This design was run with modified .lib files in place of the original ASAP7 PDK's. Gate delays, capacitances and power were changed (see the excerpt below), so these are not the results of the original ASAP7. The PDK's .lef, .gds and wire RC files are unchanged.

$ cat src/rtl/instr_pipe_if.sv
// Signal bundle between fetch/hazard logic and the D/E/M/W instruction-register bank.
// The master drives fetch and stall; the slave (the pipe) returns per-stage state.
interface instr_pipe_if #(
    parameter int STALL_CNT_W = 16
);
    logic [31:0]            IR_F;
    logic [31:0]            PC_F;
    logic                   stall;

    logic [31:0]            IR_D;
    logic [31:0]            IR_E;
    logic [31:0]            IR_M;
    logic [31:0]            IR_W;
    logic [31:0]            PC8_D;
    logic [31:0]            PC8_E;
    logic [31:0]            PC8_M;
    logic [31:0]            PC8_W;
    logic [4:0]             A3_E;
    logic [4:0]             A3_M;
    logic [4:0]             A3_W;
    logic [1:0]             Tnew_E;
    logic [1:0]             Tnew_M;
    logic [STALL_CNT_W-1:0] stall_cnt;

    modport master (
        output IR_F, PC_F, stall,
        input  IR_D, IR_E, IR_M, IR_W,
        input  PC8_D, PC8_E, PC8_M, PC8_W,
        input  A3_E, A3_M, A3_W, Tnew_E, Tnew_M, stall_cnt
    );

    modport slave (
        input  IR_F, PC_F, stall,
        output IR_D, IR_E, IR_M, IR_W,
        output PC8_D, PC8_E, PC8_M, PC8_W,
        output A3_E, A3_M, A3_W, Tnew_E, Tnew_M, stall_cnt
    );
endinterface

$ cat src/rtl/instr_pipe.sv
// Pipeline instruction-register bank: carries IR, PC+8, destination GPR and Tnew
// from fetch through D/E/M/W, with stall (freeze D, bubble E) and a saturating stall counter.
module instr_pipe #(
    parameter int STALL_CNT_W = 16
) (
    input  logic         clk,
    input  logic         reset_n,
    instr_pipe_if.slave  bus
);
    localparam logic [5:0] OP_RTYPE = 6'd0;
    localparam logic [5:0] OP_JAL   = 6'd3;
    localparam logic [5:0] OP_ANDI  = 6'd12;
    localparam logic [5:0] OP_ORI   = 6'd13;
    localparam logic [5:0] OP_LUI   = 6'd15;
    localparam logic [5:0] OP_COP0  = 6'd16;
    localparam logic [5:0] OP_LW    = 6'd35;
    localparam logic [5:0] FN_JR    = 6'd8;

    localparam logic [STALL_CNT_W-1:0] CNT_ONE = STALL_CNT_W'(1);
    localparam logic [STALL_CNT_W-1:0] CNT_MAX = '1;

    logic [31:0]            ir_d, ir_e, ir_m, ir_w;
    logic [31:0]            pc8_d, pc8_e, pc8_m, pc8_w;
    logic [4:0]             a3_e, a3_m, a3_w;
    logic [1:0]             tnew_e, tnew_m;
    logic [STALL_CNT_W-1:0] stall_cnt;

    logic [5:0]             d_op;
    logic [5:0]             d_fn;
    logic [4:0]             d_rs;
    logic [4:0]             d_rt;
    logic [4:0]             d_rd;
    logic                   d_is_mfc0;
    logic [4:0]             d_a3;
    logic [1:0]             d_tnew;
    logic [1:0]             e_tnew_dec;
    logic [31:0]            pc8_f;

    assign d_op      = ir_d[31:26];
    assign d_rs      = ir_d[25:21];
    assign d_rt      = ir_d[20:16];
    assign d_rd      = ir_d[15:11];
    assign d_fn      = ir_d[5:0];
    assign d_is_mfc0 = (d_op == OP_COP0) && (d_rs == 5'd0);

    // Wraps naturally mod 2^32.
    assign pc8_f = bus.PC_F + 32'd8;

    always_comb begin
        d_a3   = 5'd0;
        d_tnew = 2'd0;
        case (d_op)
            OP_RTYPE: begin
                if (d_fn != FN_JR) begin
                    d_a3   = d_rd;
                    d_tnew = 2'd1;
                end
            end
            OP_ANDI, OP_ORI, OP_LUI: begin
                d_a3   = d_rt;
                d_tnew = 2'd1;
            end
            OP_LW: begin
                d_a3   = d_rt;
                d_tnew = 2'd2;
            end
            OP_COP0: begin
                if (d_is_mfc0) begin
                    d_a3   = d_rt;
                    d_tnew = 2'd2;
                end
            end
            // JAL's link value already sits in PC8_E, so it is ready at once.
            OP_JAL: begin
                d_a3   = 5'd31;
                d_tnew = 2'd0;
            end
            default: begin
                d_a3   = 5'd0;
                d_tnew = 2'd0;
            end
        endcase
    end

    assign e_tnew_dec = (tnew_e == 2'd0) ? 2'd0 : (tnew_e - 2'd1);

    always_ff @(posedge clk) begin
        if (!reset_n) begin
            ir_d      <= 32'd0;
            pc8_d     <= 32'd0;
            ir_e      <= 32'd0;
            pc8_e     <= 32'd0;
            a3_e      <= 5'd0;
            tnew_e    <= 2'd0;
            ir_m      <= 32'd0;
            pc8_m     <= 32'd0;
            a3_m      <= 5'd0;
            tnew_m    <= 2'd0;
            ir_w      <= 32'd0;
            pc8_w     <= 32'd0;
            a3_w      <= 5'd0;
            stall_cnt <= '0;
        end else begin
            ir_w   <= ir_m;
            pc8_w  <= pc8_m;
            a3_w   <= a3_m;

            ir_m   <= ir_e;
            pc8_m  <= pc8_e;
            a3_m   <= a3_e;
            tnew_m <= e_tnew_dec;

            if (bus.stall) begin
                // Bubble into E is IR 0, the canonical sll $0 NOP.
                ir_e   <= 32'd0;
                pc8_e  <= 32'd0;
                a3_e   <= 5'd0;
                tnew_e <= 2'd0;
                if (stall_cnt != CNT_MAX) begin
                    stall_cnt <= stall_cnt + CNT_ONE;
                end
            end else begin
                ir_e   <= ir_d;
                pc8_e  <= pc8_d;
                a3_e   <= d_a3;
                tnew_e <= d_tnew;
                ir_d   <= bus.IR_F;
                pc8_d  <= pc8_f;
            end
        end
    end

    assign bus.IR_D      = ir_d;
    assign bus.IR_E      = ir_e;
    assign bus.IR_M      = ir_m;
    assign bus.IR_W      = ir_w;
    assign bus.PC8_D     = pc8_d;
    assign bus.PC8_E     = pc8_e;
    assign bus.PC8_M     = pc8_m;
    assign bus.PC8_W     = pc8_w;
    assign bus.A3_E      = a3_e;
    assign bus.A3_M      = a3_m;
    assign bus.A3_W      = a3_w;
    assign bus.Tnew_E    = tnew_e;
    assign bus.Tnew_M    = tnew_m;
    assign bus.stall_cnt = stall_cnt;
endmodule

$ cat src/flat_wrapper.sv
// flat-port wrapper written by rule: the top's interface ports become plain ports
module instr_pipe_flat 
#(
    parameter int STALL_CNT_W = 16
)
  (clk, reset_n, bus_IR_F, bus_PC_F, bus_stall, bus_IR_D, bus_IR_E, bus_IR_M, bus_IR_W, bus_PC8_D, bus_PC8_E, bus_PC8_M, bus_PC8_W, bus_A3_E, bus_A3_M, bus_A3_W, bus_Tnew_E, bus_Tnew_M, bus_stall_cnt);
  instr_pipe_if #(.STALL_CNT_W(STALL_CNT_W)) bus_i ();
  input  logic clk;
  input  logic reset_n;
  input wire logic [$bits(bus_i.IR_F)-1:0] bus_IR_F;
  input wire logic [$bits(bus_i.PC_F)-1:0] bus_PC_F;
  input wire logic [$bits(bus_i.stall)-1:0] bus_stall;
  output wire logic [$bits(bus_i.IR_D)-1:0] bus_IR_D;
  output wire logic [$bits(bus_i.IR_E)-1:0] bus_IR_E;
  output wire logic [$bits(bus_i.IR_M)-1:0] bus_IR_M;
  output wire logic [$bits(bus_i.IR_W)-1:0] bus_IR_W;
  output wire logic [$bits(bus_i.PC8_D)-1:0] bus_PC8_D;
  output wire logic [$bits(bus_i.PC8_E)-1:0] bus_PC8_E;
  output wire logic [$bits(bus_i.PC8_M)-1:0] bus_PC8_M;
  output wire logic [$bits(bus_i.PC8_W)-1:0] bus_PC8_W;
  output wire logic [$bits(bus_i.A3_E)-1:0] bus_A3_E;
  output wire logic [$bits(bus_i.A3_M)-1:0] bus_A3_M;
  output wire logic [$bits(bus_i.A3_W)-1:0] bus_A3_W;
  output wire logic [$bits(bus_i.Tnew_E)-1:0] bus_Tnew_E;
  output wire logic [$bits(bus_i.Tnew_M)-1:0] bus_Tnew_M;
  output wire logic [$bits(bus_i.stall_cnt)-1:0] bus_stall_cnt;
  assign bus_i.IR_F = bus_IR_F;
  assign bus_i.PC_F = bus_PC_F;
  assign bus_i.stall = bus_stall;
  assign bus_IR_D = bus_i.IR_D;
  assign bus_IR_E = bus_i.IR_E;
  assign bus_IR_M = bus_i.IR_M;
  assign bus_IR_W = bus_i.IR_W;
  assign bus_PC8_D = bus_i.PC8_D;
  assign bus_PC8_E = bus_i.PC8_E;
  assign bus_PC8_M = bus_i.PC8_M;
  assign bus_PC8_W = bus_i.PC8_W;
  assign bus_A3_E = bus_i.A3_E;
  assign bus_A3_M = bus_i.A3_M;
  assign bus_A3_W = bus_i.A3_W;
  assign bus_Tnew_E = bus_i.Tnew_E;
  assign bus_Tnew_M = bus_i.Tnew_M;
  assign bus_stall_cnt = bus_i.stall_cnt;
  instr_pipe #(.STALL_CNT_W(STALL_CNT_W)) u_core (.clk(clk), .reset_n(reset_n), .bus(bus_i));
endmodule
$ cat config.mk
export PLATFORM = asap7
export DESIGN_NAME = instr_pipe_flat
export DESIGN_NICKNAME = d
export VERILOG_FILES = /design/src/rtl/instr_pipe_if.sv /design/src/rtl/instr_pipe.sv /design/src/flat_wrapper.sv
export SDC_FILE = /design/constraint.sdc
export NUM_CORES = 1
export LEC_CHECK = 0
export ABC_AREA = 0
export BUFFER_PORTS_ARGS = -buffer_cell BUFx4_ASAP7_75t_R
export CORE_ASPECT_RATIO = 2
export CORE_MARGIN = 1
export CORE_UTILIZATION = 42
export CORNER = TC
export DETAILED_ROUTE_END_ITERATION = 12
export GPL_TIMING_DRIVEN = 0
export PLACE_DENSITY_LB_ADDON = 0.1
export SLEW_MARGIN = 0
export SYNTH_ARGS = -nofsm -noshare
export SYNTH_HDL_FRONTEND = slang
export SYNTH_SLANG_ARGS = --single-unit
export TC_NLDM_LIB_FILES = /design/modified/asap7sc7p5t_AO_RVT_TT_nldm_211120.lib /design/modified/asap7sc7p5t_INVBUF_RVT_TT_nldm_220122.lib /design/modified/asap7sc7p5t_OA_RVT_TT_nldm_211120.lib /design/modified/asap7sc7p5t_SIMPLE_RVT_TT_nldm_211120.lib /design/modified/asap7sc7p5t_SEQ_RVT_TT_nldm_220123.lib
$ cat constraint.sdc
# times in ps, capacitances in fF
create_clock -name clk -period 560 [get_ports clk]
set_input_delay 84 -clock clk [delete_from_list [all_inputs] [get_ports clk]]
set_output_delay 84 -clock clk [all_outputs]
set_load 0.5 [all_outputs]
$ cat asap7_excerpts/config.mk
# Excerpt of asap7/config.mk
# A value set with ?= is a default, which the design's own settings replace.
export DONT_USE_CELLS          = *x1p*_ASAP7* *xp*_ASAP7*
export DONT_USE_CELLS          += SDF* ICG*
export IO_PLACER_H             ?= M4
export IO_PLACER_V             ?= M5
export MIN_ROUTING_LAYER       ?= M2
export MIN_CLK_ROUTING_LAYER   ?= M4
export MAX_ROUTING_LAYER       ?= M7
$ cat asap7_excerpts/tech.lef
# Excerpt of asap7/lef/asap7_tech_1x_201209.lef
LAYER M2
  TYPE ROUTING ;
  DIRECTION HORIZONTAL ;
  WIDTH 0.018 ;
  PITCH 0.045 0.036 ;
END M2
LAYER M3
  TYPE ROUTING ;
  DIRECTION VERTICAL ;
  PITCH 0.036 ;
  WIDTH 0.018 ;
END M3
LAYER M4
  TYPE ROUTING ;
  DIRECTION HORIZONTAL ;
  PITCH 0.048 ;
  WIDTH 0.024 ;
END M4
LAYER M5
  TYPE ROUTING ;
  DIRECTION VERTICAL ;
  PITCH 0.048 ;
  WIDTH 0.024 ;
END M5
LAYER M6
  TYPE ROUTING ;
  DIRECTION HORIZONTAL ;
  PITCH 0.064 ;
  WIDTH 0.032 ;
END M6
LAYER M7
  TYPE ROUTING ;
  DIRECTION VERTICAL ;
  PITCH 0.064 ;
  WIDTH 0.032 ;
  TYPE ROUTING ;
  DIRECTION VERTICAL ;
END M7
# Excerpt of asap7/lef/asap7sc7p5t_28_R_1x_220121a.lef
SITE asap7sc7p5t
  CLASS CORE ;
  SIZE 0.054 BY 0.270 ;
END asap7sc7p5t
$ cat asap7_excerpts/setRC.tcl
# Excerpt of asap7/setRC.tcl
# Resistance in kohm and capacitance in fF, per um of wire. Final timing uses extracted values instead.
set_layer_rc -layer M2 -resistance 4.62311E-02 -capacitance 1.84542E-01
set_layer_rc -layer M3 -resistance 3.63251E-02 -capacitance 1.53955E-01
set_layer_rc -layer M4 -resistance 2.03083E-02 -capacitance 1.89434E-01
set_layer_rc -layer M5 -resistance 1.93005E-02 -capacitance 1.71593E-01
set_layer_rc -layer M6 -resistance 1.18619E-02 -capacitance 1.76146E-01
set_layer_rc -layer M7 -resistance 1.25311E-02 -capacitance 1.47030E-01
set_wire_rc -signal -resistance 3.23151E-02 -capacitance 1.73323E-01
set_wire_rc -clock -resistance 5.13971E-02 -capacitance 1.44549E-01
$ cat asap7_excerpts/modified/cells.lib
/* modified .lib (not the original values) */
/* Excerpt of the modified library that the flow read. It holds, for a selection of cell families,
   the type with the most total area after synthesis of the first run. It also covers part of the
   worst setup path after layout of the first run. Some of that path's arcs have their delay table,
   with only the index points near the path's slews and loads. The other tables are samples, cut to
   their first index points. All files have the units and conditions of the first. Everything else
   is left out. */
/* /design/modified/asap7sc7p5t_AO_RVT_TT_nldm_211120.lib (modified) */
library (asap7sc7p5t_AO_RVT_TT_nldm_211120) {
  delay_model : table_lookup;
  capacitive_load_unit (1,ff);
  leakage_power_unit : "1pW";
  time_unit : "1ps";
  voltage_unit : "1V";
  nom_voltage : 0.7;
  lu_table_template (delay_template_7x7_x1) {
    variable_1 : input_net_transition;
    variable_2 : total_output_net_capacitance;
  }
  cell (AO21x1_ASAP7_75t_R) {
    area : 0.08748;
    leakage_power () {
      value : 241.453;
    }
    pin (Y) {
      direction : output;
      function : "(A1 * A2) + (B)";
      timing () {
        related_pin : "A1";
        timing_sense : positive_unate;
        timing_type : combinational;
        cell_rise (delay_template_7x7_x1) {
          index_1 ("5, 10, 20");
          index_2 ("0.72, 1.44, 2.88");
          values ( \
            "12.4531, 14.8973, 19.3387", \
            "13.2806, 15.7236, 20.1609", \
            "14.8005, 17.2461, 21.6925" \
          );
        }
      }
    }
    pin (A1) {
      direction : input;
      capacitance : 0.528224;
      rise_capacitance : 0.528224;
      fall_capacitance : 0.520105;
    }
    pin (A2) {
      direction : input;
      capacitance : 0.541519;
      rise_capacitance : 0.541519;
      fall_capacitance : 0.541129;
    }
    pin (B) {
      direction : input;
      capacitance : 0.5422;
      rise_capacitance : 0.536284;
      fall_capacitance : 0.5422;
    }
  }
}
/* /design/modified/asap7sc7p5t_INVBUF_RVT_TT_nldm_220122.lib (modified) */
library (asap7sc7p5t_INVBUF_RVT_TT_nldm_211120) {
  lu_table_template (delay_template_7x7_x1) {
    variable_1 : input_net_transition;
    variable_2 : total_output_net_capacitance;
  }
  power_lut_template (power_template_7x7_x1) {
    variable_1 : input_transition_time;
    variable_2 : total_output_net_capacitance;
  }
  cell (BUFx2_ASAP7_75t_R) {
    area : 0.0729;
    leakage_power () {
      value : 331.515;
    }
    pin (Y) {
      direction : output;
      function : "A";
    }
    pin (A) {
      direction : input;
      capacitance : 0.614421;
      rise_capacitance : 0.614421;
      fall_capacitance : 0.614364;
    }
  }
  cell (BUFx6f_ASAP7_75t_R) {
    area : 0.1458;
    pin (Y) {
      direction : output;
      function : "A";
      timing () {
        related_pin : "A";
        timing_sense : positive_unate;
        timing_type : combinational;
        cell_rise (delay_template_7x7_x1) {
          index_1 ("10, 20, 40");
          index_2 ("5.76, 11.52");
          values ( \
            "13.3738, 16.3974", \
            "15.7139, 18.7249", \
            "19.3054, 22.3495" \
          );
        }
      }
    }
    pin (A) {
      direction : input;
      capacitance : 1.3833;
      rise_capacitance : 1.38194;
      fall_capacitance : 1.3833;
    }
  }
  cell (INVx1_ASAP7_75t_R) {
    area : 0.04374;
    leakage_power () {
      value : 138.129;
    }
    pin (Y) {
      direction : output;
      function : "!A";
      timing () {
        related_pin : "A";
        timing_sense : negative_unate;
        timing_type : combinational;
        cell_rise (delay_template_7x7_x1) {
          index_1 ("5, 10, 20");
          index_2 ("0.72, 1.44");
          values ( \
            "6.90715, 9.84125", \
            "8.69936, 11.6159", \
            "11.5932, 15.2686" \
          );
        }
      }
      internal_power () {
        related_pin : "A";
        rise_power (power_template_7x7_x1) {
          index_1 ("5, 10, 20");
          index_2 ("0.72, 1.44, 2.88");
          values ( \
            "0.0717298, 0.0736066, 0.0748745", \
            "0.0685798, 0.0703504, 0.0708926", \
            "0.0674753, 0.0685946, 0.0708195" \
          );
        }
      }
    }
    pin (A) {
      direction : input;
      capacitance : 0.607529;
      rise_capacitance : 0.607529;
      fall_capacitance : 0.607254;
    }
  }
}
/* /design/modified/asap7sc7p5t_OA_RVT_TT_nldm_211120.lib (modified) */
library (asap7sc7p5t_OA_RVT_TT_nldm_211120) {
  lu_table_template (delay_template_7x7_x1) {
    variable_1 : input_net_transition;
    variable_2 : total_output_net_capacitance;
  }
  cell (OA211x2_ASAP7_75t_R) {
    area : 0.11664;
    leakage_power () {
      value : 217.071;
    }
    pin (Y) {
      direction : output;
      function : "(A1 * B * C) + (A2 * B * C)";
    }
    pin (A1) {
      direction : input;
      capacitance : 0.644281;
      rise_capacitance : 0.637722;
      fall_capacitance : 0.644281;
    }
    pin (A2) {
      direction : input;
      capacitance : 0.682319;
      rise_capacitance : 0.681979;
      fall_capacitance : 0.682319;
    }
    pin (B) {
      direction : input;
      capacitance : 0.519832;
      rise_capacitance : 0.519832;
      fall_capacitance : 0.511565;
    }
    pin (C) {
      direction : input;
      capacitance : 0.533879;
      rise_capacitance : 0.533879;
      fall_capacitance : 0.52253;
    }
  }
  cell (OA31x2_ASAP7_75t_R) {
    area : 0.2187;
    pin (Y) {
      direction : output;
      function : "(A1 * B1) + (A2 * B1) + (A3 * B1)";
      timing () {
        related_pin : "A2";
        timing_sense : positive_unate;
        timing_type : combinational;
        cell_rise (delay_template_7x7_x1) {
          index_1 ("5, 10, 20");
          index_2 ("1.44, 2.88, 5.76");
          values ( \
            "32.6771, 37.648, 46.051", \
            "34.5183, 39.5021, 47.8955", \
            "38.4057, 43.3635, 51.7609" \
          );
        }
      }
      timing () {
        related_pin : "A3";
        timing_sense : positive_unate;
        timing_type : combinational;
        cell_rise (delay_template_7x7_x1) {
          index_1 ("20, 40");
          index_2 ("1.44, 2.88, 5.76");
          values ( \
            "37.0391, 41.9309, 50.263", \
            "44.3058, 49.2436, 57.5846" \
          );
        }
      }
    }
    pin (A1) {
      direction : input;
      capacitance : 1.16392;
      rise_capacitance : 1.14254;
      fall_capacitance : 1.16392;
    }
    pin (A2) {
      direction : input;
      capacitance : 1.16994;
      rise_capacitance : 1.1507;
      fall_capacitance : 1.16994;
    }
    pin (A3) {
      direction : input;
      capacitance : 1.404;
      rise_capacitance : 1.404;
      fall_capacitance : 1.40206;
    }
    pin (B1) {
      direction : input;
      capacitance : 0.662376;
      rise_capacitance : 0.662376;
      fall_capacitance : 0.652145;
    }
  }
}
/* /design/modified/asap7sc7p5t_SIMPLE_RVT_TT_nldm_211120.lib (modified) */
library (asap7sc7p5t_SIMPLE_RVT_TT_nldm_211120) {
  lu_table_template (delay_template_7x7_x1) {
    variable_1 : input_net_transition;
    variable_2 : total_output_net_capacitance;
  }
  power_lut_template (power_template_7x7_x1) {
    variable_1 : input_transition_time;
    variable_2 : total_output_net_capacitance;
  }
  cell (AND2x2_ASAP7_75t_R) {
    area : 0.08748;
    leakage_power () {
      value : 331.027;
    }
    pin (Y) {
      direction : output;
      function : "(A * B)";
      internal_power () {
        related_pin : "B";
        rise_power (power_template_7x7_x1) {
          index_1 ("5, 10, 20");
          index_2 ("1.44, 2.88, 5.76");
          values ( \
            "0.101556, 0.106154, 0.110862", \
            "0.0995947, 0.104142, 0.108958", \
            "0.0960613, 0.0987003, 0.1029" \
          );
        }
      }
    }
    pin (A) {
      direction : input;
      capacitance : 0.526825;
      rise_capacitance : 0.526825;
      fall_capacitance : 0.512412;
    }
    pin (B) {
      direction : input;
      capacitance : 0.573691;
      rise_capacitance : 0.573367;
      fall_capacitance : 0.573691;
    }
  }
  cell (AND4x1_ASAP7_75t_R) {
    area : 0.10206;
    pin (Y) {
      direction : output;
      function : "(A * B * C * D)";
      timing () {
        related_pin : "C";
        timing_sense : positive_unate;
        timing_type : combinational;
        cell_rise (delay_template_7x7_x1) {
          index_1 ("40, 80");
          index_2 ("0.72, 1.44");
          values ( \
            "38.4933, 43.0555", \
            "44.055, 48.7415" \
          );
        }
      }
    }
    pin (A) {
      direction : input;
      capacitance : 0.648136;
      rise_capacitance : 0.646875;
      fall_capacitance : 0.648136;
    }
    pin (B) {
      direction : input;
      capacitance : 0.602248;
      rise_capacitance : 0.602248;
      fall_capacitance : 0.589874;
    }
    pin (C) {
      direction : input;
      capacitance : 0.598741;
      rise_capacitance : 0.598741;
      fall_capacitance : 0.584338;
    }
    pin (D) {
      direction : input;
      capacitance : 0.618879;
      rise_capacitance : 0.618879;
      fall_capacitance : 0.604734;
    }
  }
  cell (AND5x2_ASAP7_75t_R) {
    area : 0.2916;
    pin (Y) {
      direction : output;
      function : "(A * B * C * D * E)";
      timing () {
        related_pin : "C";
        timing_sense : positive_unate;
        timing_type : combinational;
        cell_rise (delay_template_7x7_x1) {
          index_1 ("40, 80, 160");
          index_2 ("5.76, 11.52");
          values ( \
            "59.9792, 74.2854", \
            "66.623, 81.2481", \
            "76.104, 90.8597" \
          );
        }
      }
    }
    pin (A) {
      direction : input;
      capacitance : 1.08718;
      rise_capacitance : 1.0808;
      fall_capacitance : 1.08718;
    }
    pin (B) {
      direction : input;
      capacitance : 1.03438;
      rise_capacitance : 1.03438;
      fall_capacitance : 0.997166;
    }
    pin (C) {
      direction : input;
      capacitance : 1.06582;
      rise_capacitance : 1.06582;
      fall_capacitance : 1.02789;
    }
    pin (D) {
      direction : input;
      capacitance : 1.0329;
      rise_capacitance : 1.0329;
      fall_capacitance : 0.988281;
    }
    pin (E) {
      direction : input;
      capacitance : 1.01908;
      rise_capacitance : 1.01908;
      fall_capacitance : 0.976202;
    }
  }
  cell (NAND2x1_ASAP7_75t_R) {
    area : 0.08748;
    leakage_power () {
      value : 196.156;
    }
    pin (Y) {
      direction : output;
      function : "(!A) + (!B)";
      timing () {
        related_pin : "A";
        timing_sense : negative_unate;
        timing_type : combinational;
        cell_rise (delay_template_7x7_x1) {
          index_1 ("5, 10");
          index_2 ("0.72, 1.44");
          values ( \
            "7.67905, 9.87256", \
            "8.94845, 11.214" \
          );
        }
      }
    }
    pin (A) {
      direction : input;
      capacitance : 1.109;
      rise_capacitance : 1.109;
      fall_capacitance : 1.06845;
    }
    pin (B) {
      direction : input;
      capacitance : 1.10917;
      rise_capacitance : 1.1075;
      fall_capacitance : 1.10917;
    }
  }
  cell (NOR3x1_ASAP7_75t_R) {
    area : 0.16038;
    leakage_power () {
      value : 178.94;
    }
    pin (Y) {
      direction : output;
      function : "(!A * !B * !C)";
      timing () {
        related_pin : "A";
        timing_sense : negative_unate;
        timing_type : combinational;
        cell_rise (delay_template_7x7_x1) {
          index_1 ("5, 10, 20");
          index_2 ("0.72, 1.44");
          values ( \
            "9.71315, 12.8802", \
            "11.1407, 14.3955", \
            "13.6813, 17.4244" \
          );
        }
      }
    }
    pin (A) {
      direction : input;
      capacitance : 1.25005;
      rise_capacitance : 1.25005;
      fall_capacitance : 1.24712;
    }
    pin (B) {
      direction : input;
      capacitance : 1.2143;
      rise_capacitance : 1.16562;
      fall_capacitance : 1.2143;
    }
    pin (C) {
      direction : input;
      capacitance : 1.17344;
      rise_capacitance : 1.11962;
      fall_capacitance : 1.17344;
    }
  }
  cell (OR2x2_ASAP7_75t_R) {
    area : 0.08748;
    leakage_power () {
      value : 298.87;
    }
    pin (Y) {
      direction : output;
      function : "(A) + (B)";
      timing () {
        related_pin : "A";
        timing_sense : positive_unate;
        timing_type : combinational;
        cell_rise (delay_template_7x7_x1) {
          index_1 ("5, 10");
          index_2 ("1.44, 2.88");
          values ( \
            "19.0639, 22.5401", \
            "20.8816, 24.3742" \
          );
        }
      }
    }
    pin (A) {
      direction : input;
      capacitance : 0.532053;
      rise_capacitance : 0.520231;
      fall_capacitance : 0.532053;
    }
    pin (B) {
      direction : input;
      capacitance : 0.546802;
      rise_capacitance : 0.546802;
      fall_capacitance : 0.545537;
    }
  }
  cell (XNOR2x2_ASAP7_75t_R) {
    area : 0.16038;
    leakage_power () {
      value : 612.631;
    }
    pin (Y) {
      direction : output;
      function : "(A * B) + (!A * !B)";
      timing () {
        related_pin : "A";
        timing_sense : positive_unate;
        timing_type : combinational;
        when : "B";
        cell_rise (delay_template_7x7_x1) {
          index_1 ("5, 10, 20");
          index_2 ("1.44, 2.88");
          values ( \
            "21.0035, 24.5481", \
            "22.1109, 25.655", \
            "24.2671, 27.7996" \
          );
        }
      }
    }
    pin (A) {
      direction : input;
      capacitance : 1.16719;
      rise_capacitance : 1.16207;
      fall_capacitance : 1.16719;
    }
    pin (B) {
      direction : input;
      capacitance : 1.12842;
      rise_capacitance : 1.12842;
      fall_capacitance : 1.00292;
    }
  }
}
/* /design/modified/asap7sc7p5t_SEQ_RVT_TT_nldm_220123.lib (modified) */
library (asap7sc7p5t_SEQ_RVT_TT_nldm_220123) {
  lu_table_template (delay_template_7x7) {
    variable_1 : input_net_transition;
    variable_2 : total_output_net_capacitance;
  }
  power_lut_template (passive_power_template_7x1) {
    variable_1 : input_transition_time;
  }
  cell (DFFHQNx1_ASAP7_75t_R) {
    area : 0.2916;
    leakage_power () {
      value : 581.235;
    }
    pin (QN) {
      direction : output;
      function : "IQN";
      timing () {
        related_pin : "CLK";
        timing_sense : non_unate;
        timing_type : rising_edge;
        cell_rise (delay_template_7x7) {
          index_1 ("5, 10, 20");
          index_2 ("2.88, 5.76");
          values ( \
            "53.1285, 64.9722", \
            "54.6707, 66.5129", \
            "57.5711, 69.4142" \
          );
        }
      }
    }
    pin (CLK) {
      direction : input;
      capacitance : 0.512715;
      rise_capacitance : 0.512424;
      fall_capacitance : 0.512715;
      internal_power () {
        when : "(!D * !QN)";
        fall_power (passive_power_template_7x1) {
          index_1 ("5, 10");
          values ( \
            "0.447593, 0.444916" \
          );
        }
      }
    }
    pin (D) {
      direction : input;
      capacitance : 0.603528;
      rise_capacitance : 0.603528;
      fall_capacitance : 0.600162;
    }
    ff (IQN,IQNN) {
      clocked_on : "CLK";
      next_state : "!D";
    }
  }
}
The following results are with the modified .lib, not the original.
; ---- Use of the excerpt's cells after synthesis of the first run
[synth_cells_by_type]
columns = lib_cell, n, total_area_um2
row1 = DFFHQNx1, 291, 84.856
row2 = AND2x2, 148, 12.947
row3 = INVx1, 293, 12.816
row4 = OA211x2, 45, 5.249
row5 = BUFx2, 61, 4.447
row6 = OR2x2, 37, 3.237
row7 = OA31x2, 12, 2.624
row8 = AND4x1, 24, 2.449
row9 = AO21x1, 25, 2.187
row10 = XNOR2x2, 12, 1.925
row11 = NAND2x1, 18, 1.575
row12 = NOR3x1, 6, 0.962
row13 = AND5x2, 1, 0.292
row14 = BUFx6f, 1, 0.146
row15 = other types (19), 193, 19.639
row16 = all cells, 1167, 155.350

; ---- Worst setup path after layout of the first run, arc by arc
; Loads are pin plus wire capacitance. Wire resistance can move a delay away from a plain table lookup.
[layout_path_start]
path_type = register to register
launch_clock_arrival_ps = 58.4
[layout_path_arcs]
columns = lib_cell, pins, edge_in_out, wire_delay_in_ps, input_transition_ps, output_load_fF, cell_delay_ps, t_out_ps
row1 = DFFHQNx1, CLK -> QN, rise -> rise, 0.0, 14.0, 4.14, 60.8, 119.1
row2 = AND5x2, C -> Y, rise -> rise, 0.6, 43.9, 7.10, 63.2, 182.9
row3 = AND4x1, C -> Y, rise -> rise, 0.2, 46.9, 1.43, 44.0, 227.0
row4 = BUFx6f, A -> Y, rise -> rise, 0.1, 23.3, 7.81, 16.5, 243.7
row5 = OA31x2, A2 -> Y, rise -> rise, 1.7, 13.3, 2.15, 38.1, 283.5
row6 = OA31x2, A3 -> Y, rise -> rise, 0.4, 21.2, 0.90, 35.6, 319.5
[layout_capture]
t_arrival_ps = 319.5
required_time_ps = 606.5
path_slack_ps = 286.9

The following results are with the modified .lib, not the original.
==> results of run 1 <==
[area by class of cell]
cell class                      count  area, µm²
Fill cell                        1995        163
Sequential cell                   291       84.9
Multi-Input combinational cell    510       52.3
Timing Repair Buffer              354       36.1
Inverter                          300       13.2
Tap cell                          200       5.83
Clock buffer                       19       5.28
Buffer                             66       4.94
Clock inverter                      3      0.408
[routing by layer]
metal  part of all wire, %  up-vias  track usage [%]
M7                       0        -                0
M6                       0        0                0
M5                     3.7        2             2.68
M4                      13      136             5.32
M3                      49      596             21.4
M2                      34     5306             19.1
M1                       -     4303                -
[flip-flops by register name (all words and copies together), names as in the netlist]
signal                cells
u_core.bus.IR_D          32
u_core.bus.IR_E          32
u_core.bus.IR_M          32
u_core.bus.IR_W          32
u_core.bus.PC8_D         32
u_core.bus.PC8_E         32
u_core.bus.PC8_M         32
u_core.bus.PC8_W         32
u_core.bus.stall_cnt     16
u_core.bus.A3_E           5
u_core.bus.A3_M           5
u_core.bus.A3_W           5
u_core.bus.Tnew_E         2
u_core.bus.Tnew_M         2
[worst max-delay path, delay by kind of cell, from the launching register on]
kind                   cells  cell delay, ps
AO/OA/AOI/OAI              2              74
buffers and inverters      1              17
flip-flops                 1              61
AND/OR/NAND/NOR            2             107
[logic make-up (layout without fill, tap and decap cells)]
logic type,Yosys count,after routing
compound gates,119,119
xor+xnor,16,16
buf+inv,366,742
flops,291,291
simple gates,375,375
[power by group through the flow]
stage / logic [mW] / registers, mW / clock network [mW]
floorplan: 0.0610 / 0.519 / 0
global placement: 0.112 / 0.520 / 0
detailed placement: 0.112 / 0.520 / 0
CTS: 0.113 / 0.507 / 0.369
global route: 0.118 / 0.505 / 0.384
finish: 0.111 / 0.506 / 0.362
[worst max-delay path by stage]
stage	from	to	slack, ps	cells after the start
global placement	bus_PC_F[11]	u_core.bus.PC8_D[23]	254	6
CTS	u_core.bus.IR_D[27]	u_core.bus.A3_E[2]	286	5
detailed placement	bus_PC_F[11]	u_core.bus.PC8_D[23]	254	6
floorplan	bus_PC_F[11]	u_core.bus.PC8_D[23]	285	5
global route	u_core.bus.IR_D[27]	u_core.bus.A3_E[3]	279	5
finish	u_core.bus.IR_D[27]	u_core.bus.A3_E[3]	287	5
[cell usage in the layout (no fill, tap or decap)]
cell type,instances
AND3x2,4
BUFx10,2
NOR3x1,6
AND3x1,88
AO31x2,1
OR3x1,8
AOI211x1,9
INVx2,7
CKINVDCx5p33,1
AND4x2,7
AND5x1,13
XOR2x2,4
AND4x1,24
AO221x1,3
BUFx16f,13
AND5x2,1
OA21x2,7
NOR2x1,10
BUFx3,4
AOI21x1,15
BUFx4,354
BUFx8,4
BUFx2,61
AO21x1,25
OR5x2,1
NAND3x1,2
OA211x2,45
DFFHQNx1,291
OA31x2,12
OAI21x1,2
OR4x1,7
OR5x1,1
OR2x2,37
INVx1,295
NAND2x1,18
BUFx6f,1
XNOR2x2,12
AND2x2,148
[per-stage QoR]
step | hold slack (ps) | total power [mW]
after detailed placement | 49.1 | 0.633
after global routing | 45.1 | 1.01
after CTS | 45.3 | 0.988
final | 48.2 | 0.979
after floorplan | 46.1 | 0.580
after global placement | 48.9 | 0.632
==> summary.md, run 1 <==
| Metric | Value |
|---|---|
| M4 Wirelength | 498 µm |
| Part of the power in registers | 51.7% |
| CTS sink cnt | around 290 |
| Via Count | 10343 |
| Cells after DPL | 1721 |
| FMAX | 3660 MHz |
| Root Buffer Master | BUFx8 |
| CP Cell Sequence | AND5x2 > AND4x1 > BUFx6f > OA31x2 > OA31x2 |
| FF-to-FF Start | u_core.bus.IR_D[27] |
| Max incr delay on CP | roughly 63 ps |
| Final setup fails | 0 |
| Synthesis-stage register bit count | roughly 290 |
| Synth cell count leaders | INVx1, DFFHQNx1, AND2x2, AND3x1, BUFx2 |
| Adder-cell area share of the yosys netlist | 0% |
| Pre-Repair DR Iteration Count | 4 |
| Std-Cell Rows | 100 |
| Area after DPL | slightly below 200 µm² |
| Grt ovf | 0 |
| Synth area leader | DFFHQNx1 |
| Hold Path Depth | 1 |
| Period utilization | 48.8% |
| Area Overhead vs Synth | 30.7% |
| Io pins | between 300 and 400 |
| Critical path launch point type | flop |
| Num CTS Buffers | 14 |
| Net Switching | 283 µW |
| Die width | 15.6 µm |
| CTS H-tree lvls | 1 |
| Fin nets | between 1500 and 2000 |
| Status | complete, no violations |
| Longest Clk Path Bufs | 3 |
| Unrepaired setup endpoints after global routing | false |
| Sequential share of the synthesized area | 54.6% |
| Top cell type's share of synthesized area | a little over half |
| GRT Overall Usage | under 10% |
| Ys Warns | 1 |
| Share of layout cells above drive strength 1 | 47.1% |
| Req. time, crit path | 606 ps |
| Post-CTS Resized | 0 |
| Slowest cell on the critical path | AND5x2 |
| CP endpoint kind | flop |
| M3 WL post-DR | 1900 µm |
| Sw frac | 28.9% |
| Routability Congestion | between 0.5 and 0.6 |
| Clk pin slew, worst setup/hold paths | around 17 ps |
| Vias in the first global route | 9920 |
| Setup CP Type | flop to flop |
| IO Port Bufs | between 300 and 400 |
| Crit Path Max Fanout | 8 |
| Worst min-delay path class | flop to flop |
| Final core occ | around 55% |
| Clk Latency, worst-skew pair | roughly 61 ps |
| Routed WL | about 3800 µm |
| Initial core utilization | 42.5% |
| Reg2Reg Depth | 5 |
| Simple-Gate Fraction of Synth Area | 22.4% |
| WL M2 | about 1300 µm |
| CP arrival | 320 ps |
| Worst hold endpoint | u_core.bus.stall_cnt[11] |
| Die Ht | 29.2 µm |
| Pin count of the biggest net entering global routing | 30 |
| Antenna cells | 0 |
| LEAKAGE | 499 nW |
| Final instance area | 203 µm² |
| Mapped cell area | roughly 160 µm² |
| Worst setup margin | between 200 and 300 ps |
| Max-slew violation count | 0 |
| Setup repair bufs after CTS | 0 |
| Synth Instances | 1167 |
| Core Box Area | 366 µm² |
| Worst r2r dst | u_core.bus.A3_E[3] |
| Worst Max-Slew Pin Slew | 71.9 ps |
| Power Density | 4820 mW/mm² |
| Logic pwr share | 11.3% |
| Post-route minimum period | 273 ps |
| Vias per inst | between 5 and 6 |
| Routed len/inst | 2.20 µm |
| First-pass GRT wire length | 5640 µm |
| # DRC | 0 |
| Post-detail-place hpwl | 3170 µm |
| Syn avg cell area | 0.133 µm² |
| Largest family of logic cells by synthesized area | simple AND/OR/NAND/NOR gates |
| Setup TNS | 0 ps |
| 1st-iter DRT viols | roughly 180 |
| Final Non-Filler Cells | 1743 |
| Dominant synthesized flop cell | DFFHQNx1 |
| Post-synthesis xor/xnor area fraction | 1.65% |
| Post-Syn Nets | about 1200 |
| Post-synth ARST share | 0% |
| Most common cell on crit path | OA31x2 |
| Compound-Gate Fraction of Synth Area | under 10% |
| Clock share of power | between 30 and 40% |
| Dominant cell by count in the synthesized netlist | INVx1 |
| Max-cap viol count | 0 |
| Hold Fails Final Rpt | 0 |
| Max VDD drop | 2280 µV |
| Relative slew slack | 77.5% |
| Total internal power | 695 µW |
| Synth top area cells | DFFHQNx1, AND2x2, INVx1 |
| Hold_buf cts | 0 |
| CTS tree | built |
| Die area | 455 µm² |
| Hold path start | u_core.bus.stall_cnt[11] |
| Final Skew | roughly 7 ps |
| FF-to-FF setup slack | 287 ps |
| Post-route ant nets | 0 |
| Dpl ws | 254 ps |
| Yosys cell types | 33 |
(Power assumes the default switching activity.)
==> run 2, diff against run 1 <==
clock period = 250 ps   (was 560 ps; I/O delays follow)
The following results are with the modified .lib, not the original.
==> run 2 against run 1 <==
Against the previous run:
- the flow now finishes with violations (negative setup slack)
- flip-flop and latch count unchanged
- non-clock buffer count increased by 15
- final cell count increased by 0.98%
- largest cell class unchanged
- register-to-register slack got worse by 300 ps
- critical path depth unchanged
- combinational power increased by 130%
- clock skew about the same
- critical endpoint is now u_core.bus.A3_E[2]
- final area increased by 0.89%
- maximum frequency increased by 5.7%
- first-iteration DRC count decreased by 6.0%
- via count increased by 0.79%
- critical path type unchanged
- sequential share of layout area decreased by 0.36 points
==> summary.md, run 2 (synthesis results as in run 1) <==
| Metric | Value |
|---|---|
| Status | finished, violations left (was complete, no violations) |
| Failing checks | negative setup slack |
| Final core occ | 56.0% (was 55.5%) |
| Vias per inst | 5.92 (was 5.93) |
| 1st-iter DRT viols | 173 (was 184) |
| CP arrival | 305 ps (was 320 ps) |
| Max-cap viol count | 0 (unchanged) |
| First-pass GRT wire length | 5680 µm (was 5640 µm) |
| Worst Max-Slew Pin Slew | 64.8 ps (was 71.9 ps) |
| FMAX | 3870 MHz (was 3660 MHz) |
| M4 Use GR | 6.06% (was 5.32%) |
| Worst hold endpoint | u_core.bus.PC8_D[27] (was u_core.bus.stall_cnt[11]) |
| Setup CP Type | flop to flop (unchanged) |
| Die Ht | 29.2 µm (unchanged) |
| Max incr delay on CP | 60 ps (was 63 ps) |
| Power Density | 10900 mW/mm² (was 4820 mW/mm²) |
| Antenna cells | 0 (unchanged) |
| Commonest non-fill, non-tap cell in the layout | BUFx4 (unchanged) |
| Pin count of the biggest net entering global routing | 33 (was 30) |
| M3 Use GR | 22.0% (was 21.4%) |
| Unrepaired setup endpoints after global routing | true (was false) |
| Clk Latency, worst-skew pair | 62 ps (was 61 ps) |
| Via Count | 10425 (was 10343) |
| Pre-Repair DR Iteration Count | 3 (was 4) |
| CTS tree | built (unchanged) |
| Worst min-delay path class | input pin to flop (was flop to flop) |
| Num CTS Buffers | 14 (unchanged) |
| Grt ovf | 0 (unchanged) |
| FF-to-FF Start | u_core.bus.IR_D[29] (was u_core.bus.IR_D[27]) |
| Worst setup margin | -8.33 ps (was 287 ps) |
| Most common cell on crit path | OA31x2 (unchanged) |
| Routed len/inst | 2.20 µm (about the same) |
| Clk pin slew, worst setup/hold paths | 18 ps (was 17 ps) |
| CP Cell Sequence | AND5x2 > AND4x1 > BUFx6f > OA31x2 > OA31x2 (unchanged) |
| Area Overhead vs Synth | 31.8% (was 30.7%) |
| Io pins | 358 (unchanged) |
| M2 Usage GRT | 18.8% (was 19.1%) |
| Final setup fails | 5 (was 0) |
| Max-slew violation count | 0 (unchanged) |
| Worst setup path startpoint | u_core.bus.IR_D[29] (was u_core.bus.IR_D[27]) |
| CTS sink cnt | 291 (unchanged) |
| Std-Cell Rows | 100 (unchanged) |
| Dpl ws | -27.8 ps (was 254 ps) |
| Fin nets | 1619 (was 1604) |
| Post-route ant nets | 0 (unchanged) |
| LEAKAGE | 507 nW (was 499 nW) |
| Longest Clk Path Bufs | 3 (unchanged) |
| Die width | 15.6 µm (unchanged) |
| Top cell family by delay on the critical path | simple AND/OR/NAND/NOR gates (unchanged) |
| Hold Path Depth | 3 (was 1) |
| Layer with the highest usage | M3 (unchanged) |
| Share of layout cells above drive strength 1 | 47.8% (was 47.1%) |
| Reg2Reg Depth | 5 (unchanged) |
| FF-to-FF setup slack | -8 ps (was 287 ps) |
| Initial core utilization | 42.5% (unchanged) |
| Period utilization | 103% (was 48.8%) |
| Pwr Total | 2.24 mW (was 979 µW) |
| Critical path launch point type | flop (unchanged) |
| Max VDD drop | 5840 µV (was 2280 µV) |
| Slowest cell on the critical path | DFFHQNx1 (was AND5x2) |
| Final Skew | 7.06 ps (was 7.07 ps) |
| Relative slew slack | 79.7% (was 77.5%) |
| Worst r2r dst | u_core.bus.A3_E[2] (was u_core.bus.A3_E[3]) |
| CP endpoint kind | flop (unchanged) |
| Post-detail-place hpwl | 3190 µm (was 3170 µm) |
| CTS H-tree lvls | 1 (unchanged) |
| IO Port Bufs | 354 (unchanged) |
| Hold path start | bus_PC_F[27] (was u_core.bus.stall_cnt[11]) |
| Buf+Inv Stages, Crit Path | 1 (unchanged) |
| GRT Overall Usage | 10.0% (was 9.95%) |
| Hold Fails Final Rpt | 0 (unchanged) |
| Most frequent cells in the layout | BUFx4, INVx1, DFFHQNx1 (unchanged) |
| Crit Path Max Fanout | 6 (was 8) |
| Req. time, crit path | 296 ps (was 606 ps) |
| # DRC | 0 (unchanged) |
| Post-route minimum period | 258 ps (was 273 ps) |
| Die area | 455 µm² (unchanged) |
| Core Box Area | 366 µm² (unchanged) |
| Routability Congestion | 0.572 (was 0.563) |
| Root Buffer Master | BUFx8 (unchanged) |
| Routed WL | 3880 µm (was 3840 µm) |
| Vias in the first global route | 9996 (was 9920) |
run 2: worst reg2reg max path, stage by stage, from the launching register on:
cell,delay (ps)
DFFHQNx1,60
AND5x2,51
AND4x1,39
BUFx6f,17
OA31x2,40
OA31x2,37
run 2: metrics by stage:
step                      cells  TNS [ps]  cell area, µm²  hold WS [ps]
after floorplan            1167     -29.7             155          45.4
after global placement     1721      -206             197          48.8
after detailed placement   1721      -211             197          48.7
after CTS                  1753     -33.6             204          1.16
after global routing       1760     -72.8             205          1.60
final                      1760     -33.6             205          4.14
run 2: how the worst max path moves through the flow:
| stage | to | cells past startpoint |
|---|---|---|
| 6_report | u_core.bus.A3_E[2] | 5 |
| 5_1_grt | u_core.bus.A3_E[2] | 5 |
| 4_1_cts | u_core.bus.A3_E[2] | 5 |
| 3_5_place_dp | u_core.bus.A3_E[4] | 5 |
| 3_3_place_gp | u_core.bus.A3_E[4] | 5 |
| 2_1_floorplan | u_core.bus.A3_E[0] | 5 |
run 2: timing repair:
| item | CTS | global route |
|---|---|---|
| pin swaps | 5 | 9 |
| endpoints found under the hold margin | 4 | 1 |
| resized for setup | 1 | 1 |
| setup buffers | 4 | 5 |
| hold buffers | 4 | 1 |
| cloned | 0 | 1 |
| setup endpoints to repair | 11 | 11 |
run 2: layer usage:
| metal | vias to the layer above | wire (µm) |
|---|---|---|
| M4 | 128 | 525 |
| M3 | 635 | 1940 |
| M5 | 0 | 110 |
| M2 | 5327 | 1300 |
| M1 | 4335 | - |
| M6 | 0 | 0 |
| M7 | - | 0 |
run 2: area by class of cell:
type | count | area [µm²]
flip-flops and latches | 291 | 84.9
fillers | 1963 | 161
plain buffers | 66 | 4.97
well taps | 200 | 5.83
repair buffers | 369 | 37.4
clock inverters | 4 | 0.685
inverters | 300 | 13.2
multi-input cells | 510 | 52.3
clock buffers | 20 | 5.54
run 2: report_power, final:
part	switching [mW]	total (mW)	internal, mW
clock	0.510	0.860	0.350
combinational	0.137	0.250	0.113
sequential	0.0162	1.13	1.11
==> run 3, diff against run 2 <==
CELL_PAD_IN_SITES_DETAIL_PLACEMENT = 0   (was not set)
CELL_PAD_IN_SITES_GLOBAL_PLACEMENT = 1   (was not set)
CORE_UTILIZATION = 38   (was 42)
CTS_BUF_LIST = BUFx8_ASAP7_75t_R   (was not set)
The following results are with the modified .lib, not the original.
==> run 3 against run 2 <==
Against the previous run:
- the run now ends clean
- first-iteration DRC count grew 16%
- combinational power about the same
- critical path depth unchanged
- register-to-register slack better by 9 ps
- non-clock buffer count up 1
- largest cell class unchanged
- count of clock-buffer cells in the layout up 17
- maximum frequency grew 3.4%
==> summary.md, run 3 (synthesis results as in run 1) <==
| Metric | Value |
|---|---|
| Status | complete, no violations (was finished, violations left) |
| Worst setup path startpoint | u_core.bus.IR_D[31] (was u_core.bus.IR_D[29]) |
| Io pins | 358 (unchanged) |
| Grt ovf | 0 (unchanged) |
| Die area | 499 µm² (was 455 µm²) |
| Total internal power | 1.61 mW (was 1.58 mW) |
| Final setup fails | 0 (was 5) |
| Slowest cell on the critical path | DFFHQNx1 (unchanged) |
| Critical path launch point type | flop (unchanged) |
| Max-slew violation count | 0 (unchanged) |
| Area Overhead vs Synth | 32.7% (was 31.8%) |
| Antenna cells | 0 (unchanged) |
| Routability Congestion | 0.569 (was 0.572) |
| Pin count of the biggest net entering global routing | 15 (was 33) |
| Worst Max-Slew Pin Slew | 63.7 ps (was 64.8 ps) |
| Post-route ant nets | 0 (unchanged) |
| Die Ht | 30.6 µm (was 29.2 µm) |
| Hold Fails Final Rpt | 0 (unchanged) |
| Via Count | 10643 (was 10425) |
| FMAX | 4000 MHz (was 3870 MHz) |
| Post-detail-place hpwl | 3340 µm (was 3190 µm) |
| Final Non-Filler Cells | 1795 (was 1760) |
| FF-to-FF Start | u_core.bus.IR_D[31] (was u_core.bus.IR_D[29]) |
| Most common cell on crit path | OA31x2 (unchanged) |
| CP Cell Sequence | AND5x2 > AND4x1 > BUFx6f > OA31x2 > OA31x2 (unchanged) |
| Worst min-delay path class | input pin to flop (unchanged) |
| Final core occ | 51.0% (was 56.0%) |
| Final Hold Slack | 2.88 ps (was 4.14 ps) |
| Relative slew slack | 80.1% (was 79.7%) |
| Sw frac | 28.9% (was 29.6%) |
| Net Switching | 652 µW (was 663 µW) |
| GRT Overall Usage | 9.71% (was 10.0%) |
| Cells after DPL | 1731 (was 1721) |
| Max VDD drop | 4080 µV (was 5840 µV) |
| Pwr Total | 2.26 mW (was 2.24 mW) |
| Logic pwr share | 11.2% (about the same) |
| Initial core utilization | 38.4% (was 42.5%) |
| Worst setup margin | 0.175 ps (was -8.33 ps) |
| # DRC | 0 (unchanged) |
| Post-route minimum period | 250 ps (was 258 ps) |
| Std-Cell Rows | 105 (was 100) |
| LEAKAGE | 509 nW (was 507 nW) |
| Num CTS Buffers | 29 (was 14) |
| Max-cap viol count | 0 (unchanged) |
| CTS sink cnt | 291 (unchanged) |
| Clock share of power | 38.5% (was 38.4%) |
| Pre-Repair DR Iteration Count | 4 (was 3) |
| Final instance area | 206 µm² (was 205 µm²) |
| Clk Latency, worst-skew pair | 62 ps (about the same) |
| Final Skew | 5.17 ps (was 7.06 ps) |
| Most frequent cells in the layout | BUFx4, INVx1, DFFHQNx1 (unchanged) |
| IO Port Bufs | 354 (unchanged) |
| Part of the power in registers | 50.3% (was 50.4%) |
| Power Density | 11000 mW/mm² (was 10900 mW/mm²) |
| Routed len/inst | 2.28 µm (was 2.20 µm) |
| Unrepaired setup endpoints after global routing | true (unchanged) |
| Dpl ws | -27.1 ps (was -27.8 ps) |
| Routed WL | 4100 µm (was 3880 µm) |
| Fillers | 2178 (was 1963) |
| Clk pin slew, worst setup/hold paths | 13 ps (was 18 ps) |
| Crit Path Max Fanout | 6 (unchanged) |
| Setup CP Type | flop to flop (unchanged) |
| Vias in the first global route | 10275 (was 9996) |
| Hold path start | bus_PC_F[28] (was bus_PC_F[27]) |
| Longest Clk Path Bufs | 3 (unchanged) |
| Vias per inst | 5.93 (was 5.92) |
| CTS H-tree lvls | 1 (unchanged) |
| Req. time, crit path | 298 ps (was 296 ps) |
| Period utilization | 99.9% (was 103%) |
| 1st-iter DRT viols | 201 (was 173) |
| Core Box Area | 404 µm² (was 366 µm²) |
| Setup TNS | 0 ps (was -33.6 ps) |
| Fin nets | 1635 (was 1619) |
| Area after DPL | 198 µm² (was 197 µm²) |
| Root Buffer Master | BUFx8 (unchanged) |
| Max incr delay on CP | 58 ps (was 60 ps) |
| First-pass GRT wire length | 5940 µm (was 5680 µm) |
| CP endpoint kind | flop (unchanged) |
| Commonest non-fill, non-tap cell in the layout | BUFx4 (unchanged) |
| Share of layout cells above drive strength 1 | 48.4% (was 47.8%) |
| CTS tree | built (unchanged) |
| Die width | 16.3 µm (was 15.6 µm) |
| CP arrival | 298 ps (was 305 ps) |
run 3: cell count changes in the layout (fill, tap and decap cells not counted), moves of 2 or more:
cell     delta
INVx1       +6
INVx5       -2
BUFx6f      +2
BUFx8      +31
BUFx16f    -14
INVx3       +3
run 3: metal layers:
| layer | global-route usage [%] | vias up | routed length, µm |
|---|---|---|---|
| M1 | - | 4376 | - |
| M2 | 17.7 | 5471 | 1340 |
| M3 | 21.6 | 640 | 2090 |
| M4 | 5.02 | 154 | 510 |
| M5 | 2.66 | 2 | 158 |
| M6 | 0 | 0 | 0 |
| M7 | 0 | - | 0 |
run 3: final timing paths:
check	depth (start not counted)	slack, ps	endpoint
setup reg to reg	5	0.2	u_core.bus.A3_E[3]
hold / removal	3	3	u_core.bus.PC8_D[28]
setup / recovery	5	0.2	u_core.bus.A3_E[3]
hold reg to reg	1	48	u_core.bus.stall_cnt[11]
run 3: cell type report:
cell class | instances | area, µm² | share of cell area (%)
plain buffers | 66 | 5.06 | 2.45
well taps | 210 | 6.12 | 2.97
clock inverters | 11 | 0.612 | 0.297
inverters | 300 | 13.2 | 6.41
repair buffers | 370 | 37.4 | 18.2
flip-flops and latches | 291 | 84.9 | 41.2
multi-input cells | 510 | 52.4 | 25.4
clock buffers | 37 | 6.47 | 3.14
run 3: critical path: cells and delay by family (launching register included):
family	cells	cell delay [ps]
buffers and inverters	1	17
AND/OR/NAND/NOR	2	88
flip-flops	1	58
AO/OA/AOI/OAI	2	74
run 3: repair_timing:
action / CTS / global route
setup buffers: 8 / 2
endpoints found under the setup margin: 11 / 12
hold buffers: 5 / 0
resized for setup: 2 / 5
pin swaps: 6 / 4
hold endpoints to repair: 5 / 0
gates cloned: 0 / 1
run 3: power by group through the flow:
stage	sequential (mW)	combinational, mW	clock, mW
after floorplan	1.16	0.137	0
after global placement	1.17	0.253	0
after detailed placement	1.17	0.254	0
after CTS	1.14	0.257	0.884
after global routing	1.14	0.268	0.923
final	1.14	0.253	0.869
